--- src/rtl/dpram_arbiter.sv ---
// Round-robin arbiter sharing the two dpram ports among NREQ requesters.
// Define DPRAM_ARB_COLLISION_CHECK_EN to block same-address write pairs.
module dpram_arbiter #(
  parameter int NREQ = 4,
  parameter int AW   = 4,
  parameter int DW   = 8
) (
  input  logic                 clk,
  input  logic                 rst_n,
  input  logic [NREQ-1:0]      req_valid,
  input  logic [NREQ-1:0]      req_we,
  input  logic [NREQ*AW-1:0]   req_addr,
  input  logic [NREQ*DW-1:0]   req_wdata,
  output logic [NREQ-1:0]      req_ready,
  output logic [NREQ-1:0]      rsp_valid,
  output logic [NREQ*DW-1:0]   rsp_rdata,
  output logic                 wea,
  output logic                 web,
  output logic [AW-1:0]        addra,
  output logic [AW-1:0]        addrb,
  output logic [DW-1:0]        dina,
  output logic [DW-1:0]        dinb,
  input  logic [DW-1:0]        douta,
  input  logic [DW-1:0]        doutb
);

  localparam int PW = (NREQ > 1) ? $clog2(NREQ) : 1;
  localparam logic [PW:0]   NR   = (PW+1)'(NREQ);
  localparam logic [PW-1:0] LAST = PW'(NREQ - 1);

  logic [PW-1:0]      ptr_q, ptr_d;
  logic [PW-1:0]      idx_a, idx_b, cur, last;
  logic [PW:0]        sum;
  logic               fnd_a, fnd_b;
  logic               gnt_a, gnt_b, coll;
  logic [AW-1:0]      addr_a, addr_b;
  logic               we_a, we_b;

  logic               tag_a_q, tag_a_d;
  logic               tag_b_q, tag_b_d;
  logic [PW-1:0]      tidx_a_q, tidx_a_d;
  logic [PW-1:0]      tidx_b_q, tidx_b_d;
  logic [NREQ-1:0]    rsp_valid_q, rsp_valid_d;
  logic [NREQ*DW-1:0] rsp_rdata_q, rsp_rdata_d;

  // First two valid requesters starting at ptr become port A / port B.
  always_comb begin
    idx_a = '0;
    idx_b = '0;
    fnd_a = 1'b0;
    fnd_b = 1'b0;
    sum   = '0;
    cur   = '0;
    for (int k = 0; k < NREQ; k++) begin
      sum = {1'b0, ptr_q} + (PW+1)'(k);
      if (sum >= NR) sum = sum - NR;
      cur = sum[PW-1:0];
      if (rst_n && req_valid[cur]) begin
        if (!fnd_a) begin
          fnd_a = 1'b1;
          idx_a = cur;
        end else if (!fnd_b) begin
          fnd_b = 1'b1;
          idx_b = cur;
        end
      end
    end
  end

  always_comb begin
    addr_a = req_addr[idx_a*AW +: AW];
    addr_b = req_addr[idx_b*AW +: AW];
    we_a   = req_we[idx_a];
    we_b   = req_we[idx_b];
`ifdef DPRAM_ARB_COLLISION_CHECK_EN
    coll = fnd_b && (addr_a == addr_b) && (we_a || we_b);
`else
    coll = 1'b0;
`endif
    gnt_a = fnd_a;
    gnt_b = fnd_b && !coll;
  end

  always_comb begin
    req_ready = '0;
    if (gnt_a) req_ready[idx_a] = 1'b1;
    if (gnt_b) req_ready[idx_b] = 1'b1;
    wea   = gnt_a && we_a;
    web   = gnt_b && we_b;
    addra = gnt_a ? addr_a : '0;
    addrb = gnt_b ? addr_b : '0;
    dina  = gnt_a ? req_wdata[idx_a*DW +: DW] : '0;
    dinb  = gnt_b ? req_wdata[idx_b*DW +: DW] : '0;
  end

  // Next scan starts just after the last granted requester.
  always_comb begin
    last  = gnt_b ? idx_b : idx_a;
    ptr_d = ptr_q;
    if (gnt_a) ptr_d = (last == LAST) ? '0 : last + 1'b1;
  end

  always_comb begin
    tag_a_d  = gnt_a && !we_a;
    tag_b_d  = gnt_b && !we_b;
    tidx_a_d = idx_a;
    tidx_b_d = idx_b;
  end

  always_comb begin
    rsp_valid_d = '0;
    rsp_rdata_d = rsp_rdata_q;
    if (tag_a_q) begin
      rsp_valid_d[tidx_a_q] = 1'b1;
      rsp_rdata_d[tidx_a_q*DW +: DW] = douta;
    end
    if (tag_b_q) begin
      rsp_valid_d[tidx_b_q] = 1'b1;
      rsp_rdata_d[tidx_b_q*DW +: DW] = doutb;
    end
  end

  always_ff @(posedge clk) begin
    if (!rst_n) begin
      ptr_q       <= '0;
      tag_a_q     <= 1'b0;
      tag_b_q     <= 1'b0;
      tidx_a_q    <= '0;
      tidx_b_q    <= '0;
      rsp_valid_q <= '0;
      rsp_rdata_q <= '0;
    end else begin
      ptr_q       <= ptr_d;
      tag_a_q     <= tag_a_d;
      tag_b_q     <= tag_b_d;
      tidx_a_q    <= tidx_a_d;
      tidx_b_q    <= tidx_b_d;
      rsp_valid_q <= rsp_valid_d;
      rsp_rdata_q <= rsp_rdata_d;
    end
  end

  assign rsp_valid = rsp_valid_q;
  assign rsp_rdata = rsp_rdata_q;

endmodule

--- config.mk ---
export PLATFORM = asap7
export DESIGN_NAME = dpram_arbiter
export DESIGN_NICKNAME = d
export VERILOG_FILES = /design/src/rtl/dpram_arbiter.sv
export SDC_FILE = /design/constraint.sdc
export NUM_CORES = 1
export LEC_CHECK = 0
export ABC_CLOCK_PERIOD_IN_PS = 2470
export BUFFER_PORTS_ARGS = -buffer_cell BUFx3_ASAP7_75t_R
export CAP_MARGIN = 20
export CORE_MARGIN = 2
export CORE_UTILIZATION = 40
export CORNER = WC
export DETAILED_ROUTE_END_ITERATION = 10
export GPL_ROUTABILITY_DRIVEN = 1
export HOLD_SLACK_MARGIN = 15.0
export PLACE_DENSITY = 0.65
export SETUP_SLACK_MARGIN = 10.0
export SLEW_MARGIN = 25
export SYNTH_ARGS = -nofsm -noshare
export SYNTH_HDL_FRONTEND = slang
export SYNTH_SLANG_ARGS = --single-unit
--- constraint.sdc ---
# times in ps, capacitances in fF
create_clock -name clk -period 2470 [get_ports clk]
set_clock_uncertainty 20 [all_clocks]
set_input_delay 494 -clock clk [delete_from_list [all_inputs] [get_ports clk]]
set_output_delay 494 -clock clk [all_outputs]
set_load 0.5 [all_outputs]
# [After elaboration in Yosys (flattened, before gate mapping)]
# Index checks and enable logic that the tools add are counted.
[classes] reduce_logical=14 n_lt_le_gt_ge=16 n_eq_ne=1 n_mux=63 n_shift=8 n_addsub=10 bitwise=2
[op_table] cell="5-bit negation with 34-bit output" count=2
[op_table] cell="8-bit by 34-bit variable shift with 32-bit output (first input constant)" count=2
[op_table] cell="8-bit by 34-bit indexed part select with 32-bit output" count=2
[op_table] cell="32-bit bitwise mux" count=2
[op_table] cell="32-bit 2-to-1 mux" count=2
[op_table] cell="32-bit by 6-bit indexed part select with 8-bit output" count=2
[op_table] cell="2-bit 2-to-1 mux" count=21
[op_table] cell="16-bit by 5-bit indexed part select with 4-bit output" count=2
[op_table] cell="2-bit by 3-bit less-than comparator with 1-bit output (second input constant)" count=8
[op_table] cell="4-bit 2-to-1 mux" count=6
[op_table] cell="1-bit 2-to-1 mux" count=20
[op_table] cell="8-bit 2-to-1 mux" count=2
[op_table] cell="1-bit binary-select mux with 2-bit select" count=6
[op_table] cell="1-bit logical AND" count=12
[op_table] cell="3-bit >= comparator (second input constant)" count=3
[op_table] cell="1-bit demux with 2-bit select" count=4
[op_table] cell="2-bit by 1-bit >= comparator with 1-bit output (second input constant)" count=4
[op_table] cell="4-bit bitwise OR" count=2
[op_table] cell="2-bit by 1-bit subtractor with 2-bit output (second input constant)" count=4
[op_table] cell="2-bit by 2-bit adder with 3-bit output (second input constant)" count=2
[op_table] cell="2-bit by 1-bit adder with 3-bit output (second input constant)" count=1
[op_table] cell="2-bit by 3-bit >= comparator with 1-bit output (second input constant)" count=1
[op_table] cell="2-bit by 1-bit adder with 2-bit output (second input constant)" count=1
[op_table] cell="2-bit == test (second input constant)" count=1
[op_table] cell="1-bit logical NOT" count=2
[word_totals] output_inout_bits=66 wordCells=121 ff_bits=44 in_bits=74

# [Logic depth before layout (Yosys ltp)]
[logic_depth] ltp_word=20 mapped_depth=14 depth_no_buf=10

# [Worst setup path after synthesis]
# No wires, ideal clock.
[synth_path] path_type="input to output" start="in rst_n" end="out dinb[2]" arrival_time_ps=1003.3 path_buffers=4 stages=12 setup_slack_ps=952.7 path_cell_list="BUFx3 -> OA211x2 -> OA21x2 -> AOI21x1 -> XNOR2x2 -> OAI21x1 -> NOR2x2 -> BUFx6f -> BUFx6f -> AO21x1 -> OA211x2 -> BUFx6f"
[synth_via] elab_chain_cells=12
[synth_rtl] item="from (decl)" line_no="9" text="input logic rst_n,"
[synth_rtl] item="1-bit logical AND" line_no="58" text="if (rst_n && req_valid[cur]) begin"
[synth_rtl] item="1-bit 2-to-1 mux" line_no="58"
[synth_rtl] item="2-bit 2-to-1 mux or 1-bit 2-to-1 mux (tied branches)" line_no="59" text="if (!fnd_a) begin"
[synth_rtl] item="2-bit 2-to-1 mux or 1-bit 2-to-1 mux (tied branches)" line_no="58"
[synth_rtl] item="2-bit 2-to-1 mux" line_no="62" text="end else if (!fnd_b) begin"
[synth_rtl] item="2-bit 2-to-1 mux" line_no="59"
[synth_rtl] item="2-bit 2-to-1 mux" line_no="58"
[synth_rtl] item="2-bit 2-to-1 mux" line_no="62"
[synth_rtl] item="2-bit 2-to-1 mux" line_no="59"
[synth_rtl] item="2-bit 2-to-1 mux" line_no="58"
[synth_rtl] item="32-bit by 6-bit indexed part select with 8-bit output" line_no="93" text="dinb = gnt_b ? req_wdata[idx_b*DW +: DW] : '0;"
[synth_rtl] item="8-bit 2-to-1 mux *" line_no="93"
[synth_rtl] item="to (decl)" line_no="22" text="output logic [DW-1:0] dinb,"
# Mark *: on every way between the ends. The rest lies on a longest branch, timed or not.

# [Worst setup path in the final report]
[layout_path] start="in rst_n" end="out wea"
[layout_via] elab_chain_cells=11
[layout_rtl] item="1-bit logical AND" line_no="58"
[layout_rtl] item="2-bit 2-to-1 mux or 1-bit 2-to-1 mux (tied branches)" line_no="58"
[layout_rtl] item="2-bit 2-to-1 mux" line_no="59"
[layout_rtl] item="2-bit 2-to-1 mux" line_no="58"
[layout_rtl] item="2-bit 2-to-1 mux" line_no="59"
[layout_rtl] item="2-bit 2-to-1 mux" line_no="58"
[layout_rtl] item="2-bit 2-to-1 mux" line_no="59"
[layout_rtl] item="2-bit 2-to-1 mux" line_no="58"
[layout_rtl] item="1-bit binary-select mux with 2-bit select" line_no="73" text="we_a = req_we[idx_a];"
[layout_rtl] item="1-bit 2-to-1 mux (implied by the code)" line_no="73"
[layout_rtl] item="1-bit logical AND *" line_no="88" text="wea = gnt_a && we_a;"
[layout_rtl] item="to (decl)" line_no="17" text="output logic wea,"
# Mark *: on every way between the ends. The rest lies on a longest branch, timed or not. The select of a mux whose other input is x is not followed.

==> summary.txt <==
Status
  • Status: finished, final reports clean

Floorplanning
  • I/O Pins: 140
  • Row count: 44
  • Starting density of the core: 41.1%
  • Die area: 260 µm²
  • Die height: 16.1 µm
  • CORE AREA: 143 µm²
  • Die W: 16.1 µm

Routing
  • Routed WL per cell: 2.33 µm
  • Via density per instance: 7.12
  • Aggregate routed wire length: 1600 µm
  • M4 wire length: 226 µm
  • Initial DRT Pass Iterations: 3
  • M3 WL: 724 µm
  • DRT iter0 DRCs: 144
  • Antenna Nets Post-Route: 0
  • WL M2: 560 µm
  • Post-route DRC violation count: 0
  • DR vias: 4,876

Power and ir drop
  • Clock power frac: 6.0%
  • Switch share: 38.6%
  • NetSw: 0.0580 mW
  • Max VDD drop: 0.470 mV
  • Combinational share of power: 72.7%
  • Internal: 0.0914 mW
  • PD cells: 2210 nW/µm²
  • Sequential share of power: 21.3%
  • Leak: 948 nW

Place
  • GPL Wtd Cong: 0.582
  • Dpl cells: 671
  • Port buffer count: 139
  • DP HPWL: 1260 µm

GRT
  • Grt ovf: 0
  • Vias in the first global route: 4,489
  • GRT Total Usage: 7.05%
  • Global-route wire length before repair: 2410 µm
  • Largest net degree at the start of global routing: 46

Yosys
  • Synth Register Bits: 44
  • Cell area after synthesis: 58.8 µm²
  • Unique masters post-synth: 35
  • Seq/Total Area, Yosys: 21.8%
  • Ys flop type: DFFHQNx1
  • Synth Warn #: 1
  • Avg Inst Size Synth: 0.111 µm²
  • Syn Inst Count: 530
  • Mapped Nets: 604
  • Fraction of registers with async set/reset: 0%

Clocking
  • CTS resizes: 0
  • Worst-Skew Late Latency: 80 ps
  • Number of setup buffers added after CTS: 0
  • Hold_buf cts: 0
  • CTS Buf Count: 5
  • Clk root buf: BUFx4
  • Clock Path Buffers: 2
  • CTS H-tree depth: 2
  • TritonCTS Sinks: 44
  • Clock transition at path regs: 35 ps
  • TritonCTS clock tree: done

Worst setup path
  • CP max stage delay: 91 ps
  • Data required, critical path: 1956 ps
  • CP Class: primary input to primary output
  • Slowest CP cell: BUFx2
  • CP cell instances: BUFx3, OA211x2, OA21x2, AOI21x1, AND3x1, AO221x1, BUFx2, NAND2x1, BUFx2, AO21x1, AO22x1, BUFx3
  • Critical path launch point type: primary input
  • Critical path peak fanout: 45
  • CP endpoint kind: primary output
  • Critical path arrival: 1219 ps

STA
  • Setup violators final: 0
  • Slew Limit Headroom: 31.0%
  • Setup TNS: 0 ps
  • Final hold vios: 0
  • Final worst path period share: 70.1%
  • Actual slew at the worst max-slew pin: 221 ps
  • Final Max Tran Viols: 0
  • Fmax: 577 MHz
  • Final min period: 1733 ps
  • RSZ-0062 raised after global routing: no

Finish
  • Fin cells: 685
  • Commonest cells after routing, fill and taps aside: 142 x BUFx3, 68 x AO21x1, 57 x OA211x2, 55 x INVx1, 44 x DFFHQNx1
  • Final core occ: 47.6%
  • Antenna cells: 0
  • Area grow syn2layout: 15.8%
  • Proportion of layout cells with a drive suffix above 1: 47.7%
  • Commonest non-fill, non-tap cell in the layout: BUFx3
  • Final net count: 670

Run
  • Max Cap Viol: 0

Hold path
  • Hold WC Path Type: register to register
-- cells in the mapped netlist, drive strengths merged (2+ instances only) --
library cell / number / area [µm²]
AND2: 9 / 0.787
AND3: 30 / 2.62
AO21: 68 / 5.95
AO211: 12 / 2.80
AO22: 16 / 2.11
AO31: 2 / 0.467
AO32: 3 / 0.350
AOI21: 5 / 0.583
AOI211: 4 / 0.700
AOI22: 3 / 0.437
BUF: 94 / 7.67
DFFHQN: 44 / 12.8
INV: 58 / 2.58
MAJ: 2 / 0.262
NAND2: 39 / 3.41
NOR2: 26 / 2.33
NOR3: 2 / 0.321
OA21: 30 / 3.06
OA211: 57 / 6.65
OAI21: 4 / 0.467
OR2: 3 / 0.262
OR3: 10 / 0.875
XNOR2: 2 / 0.321
-- through the flow --
step / cell area (µm²) / hold WS [ps] / setup WS (ps) / power, mW
after floorplan: 58.8 / 92.5 / 953 / 0.123
after global placement: 66.1 / 102 / 753 / 0.140
after detailed placement: 66.6 / 105 / 738 / 0.142
after CTS: 67.4 / 101 / 736 / 0.151
after global routing: 68.0 / 107 / 706 / 0.157
final: 68.0 / 101 / 737 / 0.150
-- area by class of cell --
class | count | area [µm²]
timing repair buffer | 153 | 13.6
fill | 785 | 75.0
sequential | 44 | 12.8
clock buffer | 8 | 0.773
tap | 88 | 2.57
multi-input combinational | 334 | 35.7
inverter | 58 | 2.58
-- metal layers --
metal  global-route usage [%]  share of wire [%]
M7                          0                  0
M6                          0                  0
M5                       2.63                5.3
M4                       4.43                 14
M3                       13.7                 45
M2                       13.8                 35
-- kinds of logic (layout without fill, tap and decap cells) --
group | count (synthesis) | count (layout) | synth area share, %
AOI/OAI and AO/OA | 207 | 207 | 40.9
buffers and inverters | 152 | 219 | 17.4
and+or+nand+nor | 122 | 122 | 18.6
DFF | 44 | 44 | 21.8
xor gates and xnor gates | 3 | 3 | 0.819
adders and majority gates | 2 | 2 | 0.447
-- worst paths after layout --
kind                                from            to  slack (ps)  cells past startpoint
worst min register to register   tag_a_q  rsp_valid[0]         101                      2
worst max register to register  ptr_q[1]       tag_a_q        1673                     10
worst min-delay path             tag_a_q  rsp_valid[0]         101                      2
worst max-delay path               rst_n           wea         737                     12
-- critical path: cells and delay by family --
family	cells	cell delay (ps)
AO/OA/AOI/OAI	6	313
AND/OR/NAND/NOR	2	133
buffers and inverters	4	267
-- flip-flops by register name (all words and copies together), names as in the netlist --
register / flops
rsp_rdata: 32
tidx_a_q: 2
rsp_valid: 4
tidx_b_q: 2
tag_b_q: 1
ptr_q: 2
tag_a_q: 1
-- power groups by stage --
stage / Clock, mW / Sequential, mW / Combinational, mW
2_1_floorplan: 0 / 0.0313 / 0.0915
6_report: 0.00904 / 0.0320 / 0.109
3_5_place_dp: 0 / 0.0328 / 0.109
3_3_place_gp: 0 / 0.0326 / 0.108
5_1_grt: 0.00960 / 0.0324 / 0.115
4_1_cts: 0.00914 / 0.0320 / 0.110
Note: power is estimated with default switching activity, not from simulation.
